===== src/rtl/spi_device.sv =====
// Device-side endpoint of the 8-bit LSB-first SPI link: oversampled pins,
// full-duplex shift registers, double-buffered TX byte, and idle-timeout abort.
module spi_device #(
  parameter int SYNC_STAGES  = 2,
  parameter int IDLE_TIMEOUT = 64
) (
  input  logic       clock,
  input  logic       reset_n,
  input  logic       sclk,
  input  logic       mosi,
  input  logic       cs_n,
  output logic       miso,
  input  logic [7:0] tx_data,
  input  logic       tx_load,
  output logic       tx_empty,
  output logic       tx_underrun,
  output logic [7:0] rx_data,
  output logic       rx_valid,
  output logic       busy
);

  localparam int TW = $clog2(IDLE_TIMEOUT + 1);

  typedef enum logic {IDLE, ACTIVE} state_t;

  state_t state_q, state_d;

  logic [SYNC_STAGES-1:0] sclk_sync, mosi_sync, cs_sync;
  logic                   sclk_d;
  logic                   sclk_s, mosi_s, cs_s;

  logic [6:0]    rx_shift;
  logic [3:0]    rx_cnt;
  logic          rx_done;
  logic [7:0]    tx_shift;
  logic [7:0]    tx_buf;
  logic [3:0]    tx_cnt;
  logic          armed;
  logic [TW-1:0] timer;

  logic active, rise, fall, mid_byte, abort;
  logic rx_last, tx_last, underrun_hit, arm;

  assign sclk_s = sclk_sync[SYNC_STAGES-1];
  assign mosi_s = mosi_sync[SYNC_STAGES-1];
  assign cs_s   = cs_sync[SYNC_STAGES-1];

  // The select synchroniser resets to "deselected" so the link starts in IDLE.
  always_ff @(posedge clock or negedge reset_n) begin
    if (!reset_n) begin
      sclk_sync <= '0;
      mosi_sync <= '0;
      cs_sync   <= '1;
      sclk_d    <= 1'b0;
    end else begin
      // NOTE: sequential state uses non-blocking assignments so every flop
      // samples its pre-edge value regardless of statement order.
      sclk_sync <= {sclk_sync[SYNC_STAGES-2:0], sclk};
      mosi_sync <= {mosi_sync[SYNC_STAGES-2:0], mosi};
      cs_sync   <= {cs_sync[SYNC_STAGES-2:0], cs_n};
      sclk_d    <= sclk_s;
    end
  end

  always_ff @(posedge clock or negedge reset_n) begin
    if (!reset_n) state_q <= IDLE;
    else          state_q <= state_d;
  end

  always_comb begin
    // NOTE: every signal gets a default first, so no path leaves one
    // unassigned and no latch is inferred.
    state_d      = state_q;
    active       = 1'b0;
    rise         = 1'b0;
    fall         = 1'b0;
    abort        = 1'b0;
    mid_byte     = (rx_cnt != 4'd0) || (tx_cnt != 4'd0);
    case (state_q)
      IDLE:   if (!cs_s) state_d = ACTIVE;
      ACTIVE: begin
        active = 1'b1;
        rise   = sclk_s & ~sclk_d;
        fall   = ~sclk_s & sclk_d;
        abort  = mid_byte && (cs_s || timer == TW'(IDLE_TIMEOUT));
        if (cs_s) state_d = IDLE;
      end
      default: state_d = IDLE;
    endcase
    rx_last      = rise && rx_cnt == 4'd7;
    tx_last      = fall && tx_cnt == 4'd7;
    underrun_hit = rise && rx_cnt == 4'd0 && !armed;
    arm          = !armed && !tx_empty && !underrun_hit;
  end

  // Receive path; the completing 8th rise takes priority over an abort.
  always_ff @(posedge clock or negedge reset_n) begin
    if (!reset_n) begin
      rx_shift <= '0;
      rx_cnt   <= '0;
      rx_data  <= '0;
      rx_done  <= 1'b0;
      rx_valid <= 1'b0;
    end else begin
      rx_done  <= 1'b0;
      rx_valid <= rx_done;
      if (!active) begin
        rx_cnt <= '0;
      end else if (rx_last) begin
        rx_data <= {mosi_s, rx_shift};
        rx_done <= 1'b1;
        rx_cnt  <= '0;
      end else if (abort) begin
        rx_cnt <= '0;
      end else if (rise) begin
        rx_shift <= {mosi_s, rx_shift[6:1]};
        rx_cnt   <= rx_cnt + 4'd1;
      end
    end
  end

  // Transmit path and double buffer.
  always_ff @(posedge clock or negedge reset_n) begin
    if (!reset_n) begin
      tx_shift    <= '0;
      tx_buf      <= '0;
      tx_cnt      <= '0;
      armed       <= 1'b0;
      tx_empty    <= 1'b1;
      tx_underrun <= 1'b0;
    end else begin
      tx_underrun <= underrun_hit;

      if (tx_load) tx_buf <= tx_data;

      if (tx_load)  tx_empty <= 1'b0;
      else if (arm) tx_empty <= 1'b1;

      if (underrun_hit) tx_shift <= 8'h00;
      else if (arm)     tx_shift <= tx_buf;
      else if (fall)    tx_shift <= {1'b0, tx_shift[7:1]};

      if (tx_last || abort)       armed <= 1'b0;
      else if (underrun_hit || arm) armed <= 1'b1;

      if (!active || tx_last || abort) tx_cnt <= '0;
      else if (fall)                   tx_cnt <= tx_cnt + 4'd1;
    end
  end

  // Mid-byte silence counter; restarts on any edge and saturates at the limit.
  always_ff @(posedge clock or negedge reset_n) begin
    if (!reset_n)                              timer <= '0;
    else if (!active || !mid_byte || rise || fall) timer <= '0;
    else if (timer != TW'(IDLE_TIMEOUT))       timer <= timer + 1'b1;
  end

  assign miso = active & tx_shift[0];
  assign busy = mid_byte;

endmodule

===== config.mk =====
export PLATFORM = ihp-sg13g2
export DESIGN_NAME = spi_device
export DESIGN_NICKNAME = d
export VERILOG_FILES = /design/src/rtl/spi_device.sv
export SDC_FILE = /design/constraint.sdc
export NUM_CORES = 1
export LEC_CHECK = 0
export ABC_AREA = 1
export BUFFER_PORTS_ARGS = -buffer_cell sg13g2_buf_1
export CAP_MARGIN = 0
export CORE_ASPECT_RATIO = 1.5
export CORE_UTILIZATION = 59
export CTS_BUF_LIST = sg13g2_buf_2
export CTS_CLUSTER_SIZE = 4
export DETAILED_ROUTE_END_ITERATION = 12
export PLACE_DENSITY = 0.93
export SYNTH_ARGS = -nofsm -noshare
export SYNTH_HDL_FRONTEND = slang
export SYNTH_SLANG_ARGS = --single-unit

===== constraint.sdc =====
create_clock -name clock -period 1.5 [get_ports clock]
set_clock_uncertainty 0.1 [all_clocks]
set_input_delay 0.075 -clock clock [delete_from_list [all_inputs] [get_ports clock]]
set_output_delay 0.075 -clock clock [all_outputs]
set_load 0.01 [all_outputs]

======== After elaboration in Yosys (flattened, before gate mapping) ========
Index checks and enable logic that the tools add are counted.
operators by class
  add/subtract/negate cells ............... 3
  $mul .................................... 0
  div/mod/pow operators ................... 0
  order comparisons ....................... 0
  equality and inequality tests ........... 5
  shift-type cells ........................ 0
  multiplexer cells ....................... 22
  bitwise operators ....................... 7
  reduce and logical (&&, ||, !) cells .... 31
operators with widths
  cell                                                   number
  2-to-1 mux 4 bit                                       6
  2-to-1 mux 8 bit                                       3
  2-to-1 mux 7 bit                                       2
  2-to-1 mux 1 bit                                       11
  logical OR 1 bit                                       9
  adder 4 x 1 -> 4 bit, second input constant            2
  equality test 4 x 3 -> 1 bit, second input constant    2
  nonzero test 2 bit                                     4
  nonzero test 4 bit                                     2
  adder 7 x 1 -> 7 bit, second input constant            1
  equality test 7 bit, second input constant             1
  logical AND 1 bit                                      7
  inequality test 7 bit, second input constant           1
  zero test 1 bit                                        5
  zero test 4 bit                                        1
  inequality test 4 x 1 -> 1 bit, second input constant  1
  NOT 1 bit                                              4
  AND reduction 4 bit                                    1
  bitwise AND 1 bit                                      3
  nonzero test 3 bit                                     1
  AND reduction 2 bit                                    1
storage, ports and cells
  bits in registers ....................... 59
  bits in latches ......................... 0
  memory bits (writable) .................. 0
  ROM bits ................................ 0
  input port bits ......................... 14
  output and inout bits ................... 13
  word-level logic and storage cells ...... 85
  memories kept ........................... 0

======== Longest topological paths before layout ========
  depth after elaboration ................. 10
  gate-level depth with buffers ........... 9
  mapped depth without buffers ............ 9

======== Worst setup path after synthesis ========
No wires, ideal clock.
  path type ............................... flip-flop to flip-flop
  from .................................... register state_q
  to ...................................... register tx_shift[0]
  setup time .............................. 0.117 ns
  data arrival time ....................... 0.877 ns
  required time ........................... 1.283 ns
  setup slack ............................. 0.406 ns
  cell stages (with the launch flop) ...... 9
  buffers on the path ..................... 2
  clock period less this slack ............ 1.094 ns
  cells stage by stage .................... dfrbpq_1 -> nand3_1 -> buf_4 -> nor2_2 -> nand2_2 -> nand3_1 -> buf_8 -> nand2_2 -> nand2_2
on the way
  longest elaborated chain between the ends .. 7
  elaborated cells on any way between the ends .. 9
  those cells by class .................... mux: 4; reduce/logical: 5
RTL lines
  what                             line  source
  start, declared                  26    state_t state_q, state_d;
  start signal, assigned           67    else state_q <= state_d;
  2-to-1 mux 1 bit                 79    case (state_q)
  logical AND 1 bit (2 in series)  92    underrun_hit = rise && rx_cnt == 4'd0 && !armed;
  zero test 1 bit                  93    arm = !armed && !tx_empty && !underrun_hit;
  logical AND 1 bit                93
  2-to-1 mux 8 bit                 140   else if (arm) tx_shift <= tx_buf;
  2-to-1 mux 8 bit                 139   if (underrun_hit) tx_shift <= 8'h00;
  end signal, assigned             140
  end signal, assigned             141   else if (fall) tx_shift <= {1'b0, tx_shift[7:1]};
  end, declared                    35    logic [7:0] tx_shift;
Several ways; a longest one is shown, not always the timed one.
A chain may end at the register's enable or synchronous reset.

==> flow_summary.yaml <==
setup_path:
  critPathLaunchType: "input pin"
  required_ns: 1.59
  r2r_slack_ns: 0.21
  crit_cells: 6
  critPathArrivalTime_ns: 1.44
  worstSetupStartpoint: "tx_load"
  reg2reg_to: "rx_data[3]"
  crit_fanout: 4
  crit_path_max_incr_delay_ns: 0.40
  cp_num_buf_inv: 4
  crit_chain: "dlygate4sd3_1 > buf_1 > nand2_1 > dlygate4sd3_1 > o21ai_1 > dlygate4sd3_1"
  path_common_cell: "dlygate4sd3_1"
  crit_slowest_cell: "dlygate4sd3_1"
  critical_path.top_delay_family: "buffers and inverters"
  critical_path_class: "input pin to flop"
  reg2reg_depth: 5
  end_kind: "flop"
  regToRegStartpoint: "state_q"
routing:
  drc: 0
  routedWlPerCell_microns: 20.51
  postRouteAntennaNets: 0
  drt-initial-drc-count: 125
  via_count: 1852
  dr.pass1.iters: 4
  wirelength_mm: 6.809
  via_per_inst: 5.578
sta:
  clock.fmax_ghz: 0.7386
  setup_violations: 0
  finalHoldViolations: 0
  rsz0062_at_grt: "false"
  worst_pin_slew_ns: 0.2797
  fin_hold_ws_ns: 0.09574
  drv_slew: 0
  tns_ns: 0
  final.setup.worst_slack_ns: 0.1460
  period_share_pct: 90.27
  layout_min_cycle_time_ns: 1.354
  fanout_violations: 1
  maxSlewHeadroom_pct: 88.85
pwr:
  p_leak_nw: 173.0
  combPwrFrac_pct: 14.3
  powerDensity_nw_per_um2: 655.8
  clock_power_share_pct: 16.2
  peakVddDrop_mv: 3.993
  switchingPower_w: 0.0006937
  p_int_w: 0.002816
  seqPwrFrac_pct: 69.5
  switching_share_pct: 19.76
cts:
  postCtsSetupBuffers: 0
  clk_latency_ns: 0.31
  cts_buffers: 17
  cts_tree: "built"
  cts_sinks: 59
  cts_root_buffer: "buf_2"
  cts_max_level: 4
  ctsLongestPathBuffers: 2
  path_clk_slew_ns: 0.05
worst_hold_path:
  worst_hold_path_type: "flop to flop"
  holdPathStages: 0
  whs_endpoint: "sclk_sync[1]"
  hp-start: "sclk_sync[0]"
cells_and_area:
  nNetsFinal: 343
  layout.cells.non_filler: 332
  antennaDiodeCount: 0
  nFillCells: 345
  drive_gt1_share_pct: 13.25
  syn_to_final_growth_pct: 14.96
floorplan:
  core.rowCount: 28
  die_area_sq_um: 15460
  taps: 0
  core_sq_um: 7620
  fp.dieW_microns: 107.5
  io_pins: 27
  initial_utilization_pct: 61.10
  die_h_microns: 143.8
place:
  placed_cells: 295
  dp.final_hpwl_mm: 5.151
  place_ws_ns: 0.2410
  gp_congestion: 0.4810
  io_buffers: 26
yosys:
  synthTopCellsByArea: "dfrbpq_1 62%, nand2_1 6.4%, mux2_1 5.8%"
  yosysMostFrequentCell: "dfrbpq_1"
  synth_largest_area_cell: "dfrbpq_1"
  synth_comb_area_leader: "simple AND/OR/NAND/NOR gates"
  syn-num-nets: 270
  yosysSeqAreaShare_pct: 62.08
  synthTopCellsByCount: "59 x dfrbpq_1, 41 x nand2_1, 33 x nor2_1"
  synthSimpleGateAreaFrac_pct: 25.60
  synth-seq-cells: 59
  ys.flop_type: "dfrbpq_1"
  synth_compound_area_share_pct: 1.052
  synth_top_area_share_pct: 62.08
  yosysWarnings: 1
  synth_area_sq_um: 4656
  yosys.area_share.xor_xnor_pct: 0.6235
  syn_area_per_cell_sq_um: 18.19
  muxShareOfSynthArea_pct: 5.846
  syn_inst: 256
  yosys.cell_types.count: 22
global_routing:
  grt_max_degree: 17
  grt_use_total_pct: 6.951
  grt_first_pass_wirelength_mm: 11.44
  antenna_found_initial: 0
  grt_overflow: 0
  grt_pass1_vias: 1890
run:
  drv_cap: 0
run_status:
  violations: "fanout limit"
  status: "finished, violations left"
flip-flops by register name, indices dropped and copies added (netlist names):
name / cells
tx_underrun: 1
armed: 1
tx_shift: 8
rx_done: 1
rx_data: 8
tx_buf: 8
timer: 7
mosi_sync: 2
rx_cnt: 4
sclk_sync: 2
state_q: 1
sclk_d: 1
tx_empty: 1
rx_valid: 1
rx_shift: 7
tx_cnt: 4
cs_sync: 2
final cells by class:
type                       count  area [sq um]  share of cell area [%]
multi-input combinational    163          1542                   28.81
clock inverter                 5         27.22                  0.5085
sequential                    59          2890                   54.00
timing repair buffer          61         589.7                   11.02
clock buffer                  17         154.2                   2.881
inverter                      27         148.8                   2.780
power groups by stage:
stage          logic, W  clock network, W  registers (W)
2_1_floorplan  0.000384                 0        0.00245
3_3_place_gp   0.000452                 0        0.00246
3_5_place_dp   0.000471                 0        0.00247
4_1_cts        0.000500          0.000578        0.00244
5_1_grt        0.000562          0.000648        0.00245
6_report       0.000502          0.000569        0.00244
metrics by stage:
| step | instance area (sq um) | utilization, % | power, W |
|---|---|---|---|
| 2_1_floorplan | 4656 | - | 0.002829 |
| 3_3_place_gp | 4926 | 64.64 | 0.002917 |
| 3_5_place_dp | 4926 | 64.64 | 0.002944 |
| 4_1_cts | 5352 | 70.24 | 0.003519 |
| 5_1_grt | 5352 | 70.24 | 0.003663 |
| 6_report | 5352 | 70.24 | 0.003510 |
kinds of logic after synthesis:
logic type	count (synthesis)
flip-flops	59
AO/OA/AOI/OAI	5
buffers and inverters	34
multiplexers	15
AND/OR/NAND/NOR	141
XOR/XNOR	2
routing by layer:
layer   GRT usage, %  wire (microns)  vias up
Metal1             -               -     1006
Metal2         19.45            4060      792
Metal3         9.302            2481       54
Metal4        0.2498             267        0
Metal5             0               0        -
worst max path at each step:
stage | to | slack (ns)
2_1_floorplan | tx_shift[0] | 0.41
3_3_place_gp | rx_data[5] | 0.32
4_1_cts | rx_data[3] | 0.23
3_5_place_dp | rx_data[7] | 0.24
6_report | tx_buf[1] | 0.15
5_1_grt | rx_data[4] | 0.12
cells in the final DEF (no fill, tap or decap), drive strengths merged:
cell,netlist,layout
nand3b,1,1
dlygate4sd3,0,15
nand3,10,10
buf,7,63
a21oi,1,1
nor2b,3,3
inv,27,32
nand2,59,59
nor2,38,38
a21o,1,1
nand2b,6,6
nor3,23,23
mux2,15,15
xnor2,1,1
nand4,1,1
xor2,1,1
o21ai,3,3
dfrbpq,59,59
timing repair:
action                                 4_1_cts  5_1_grt
gates resized for setup                      0        0
hold buffers                                15        0
endpoints found under the hold margin       13        0
No activity file was read; power rests on OpenSTA's default activity.
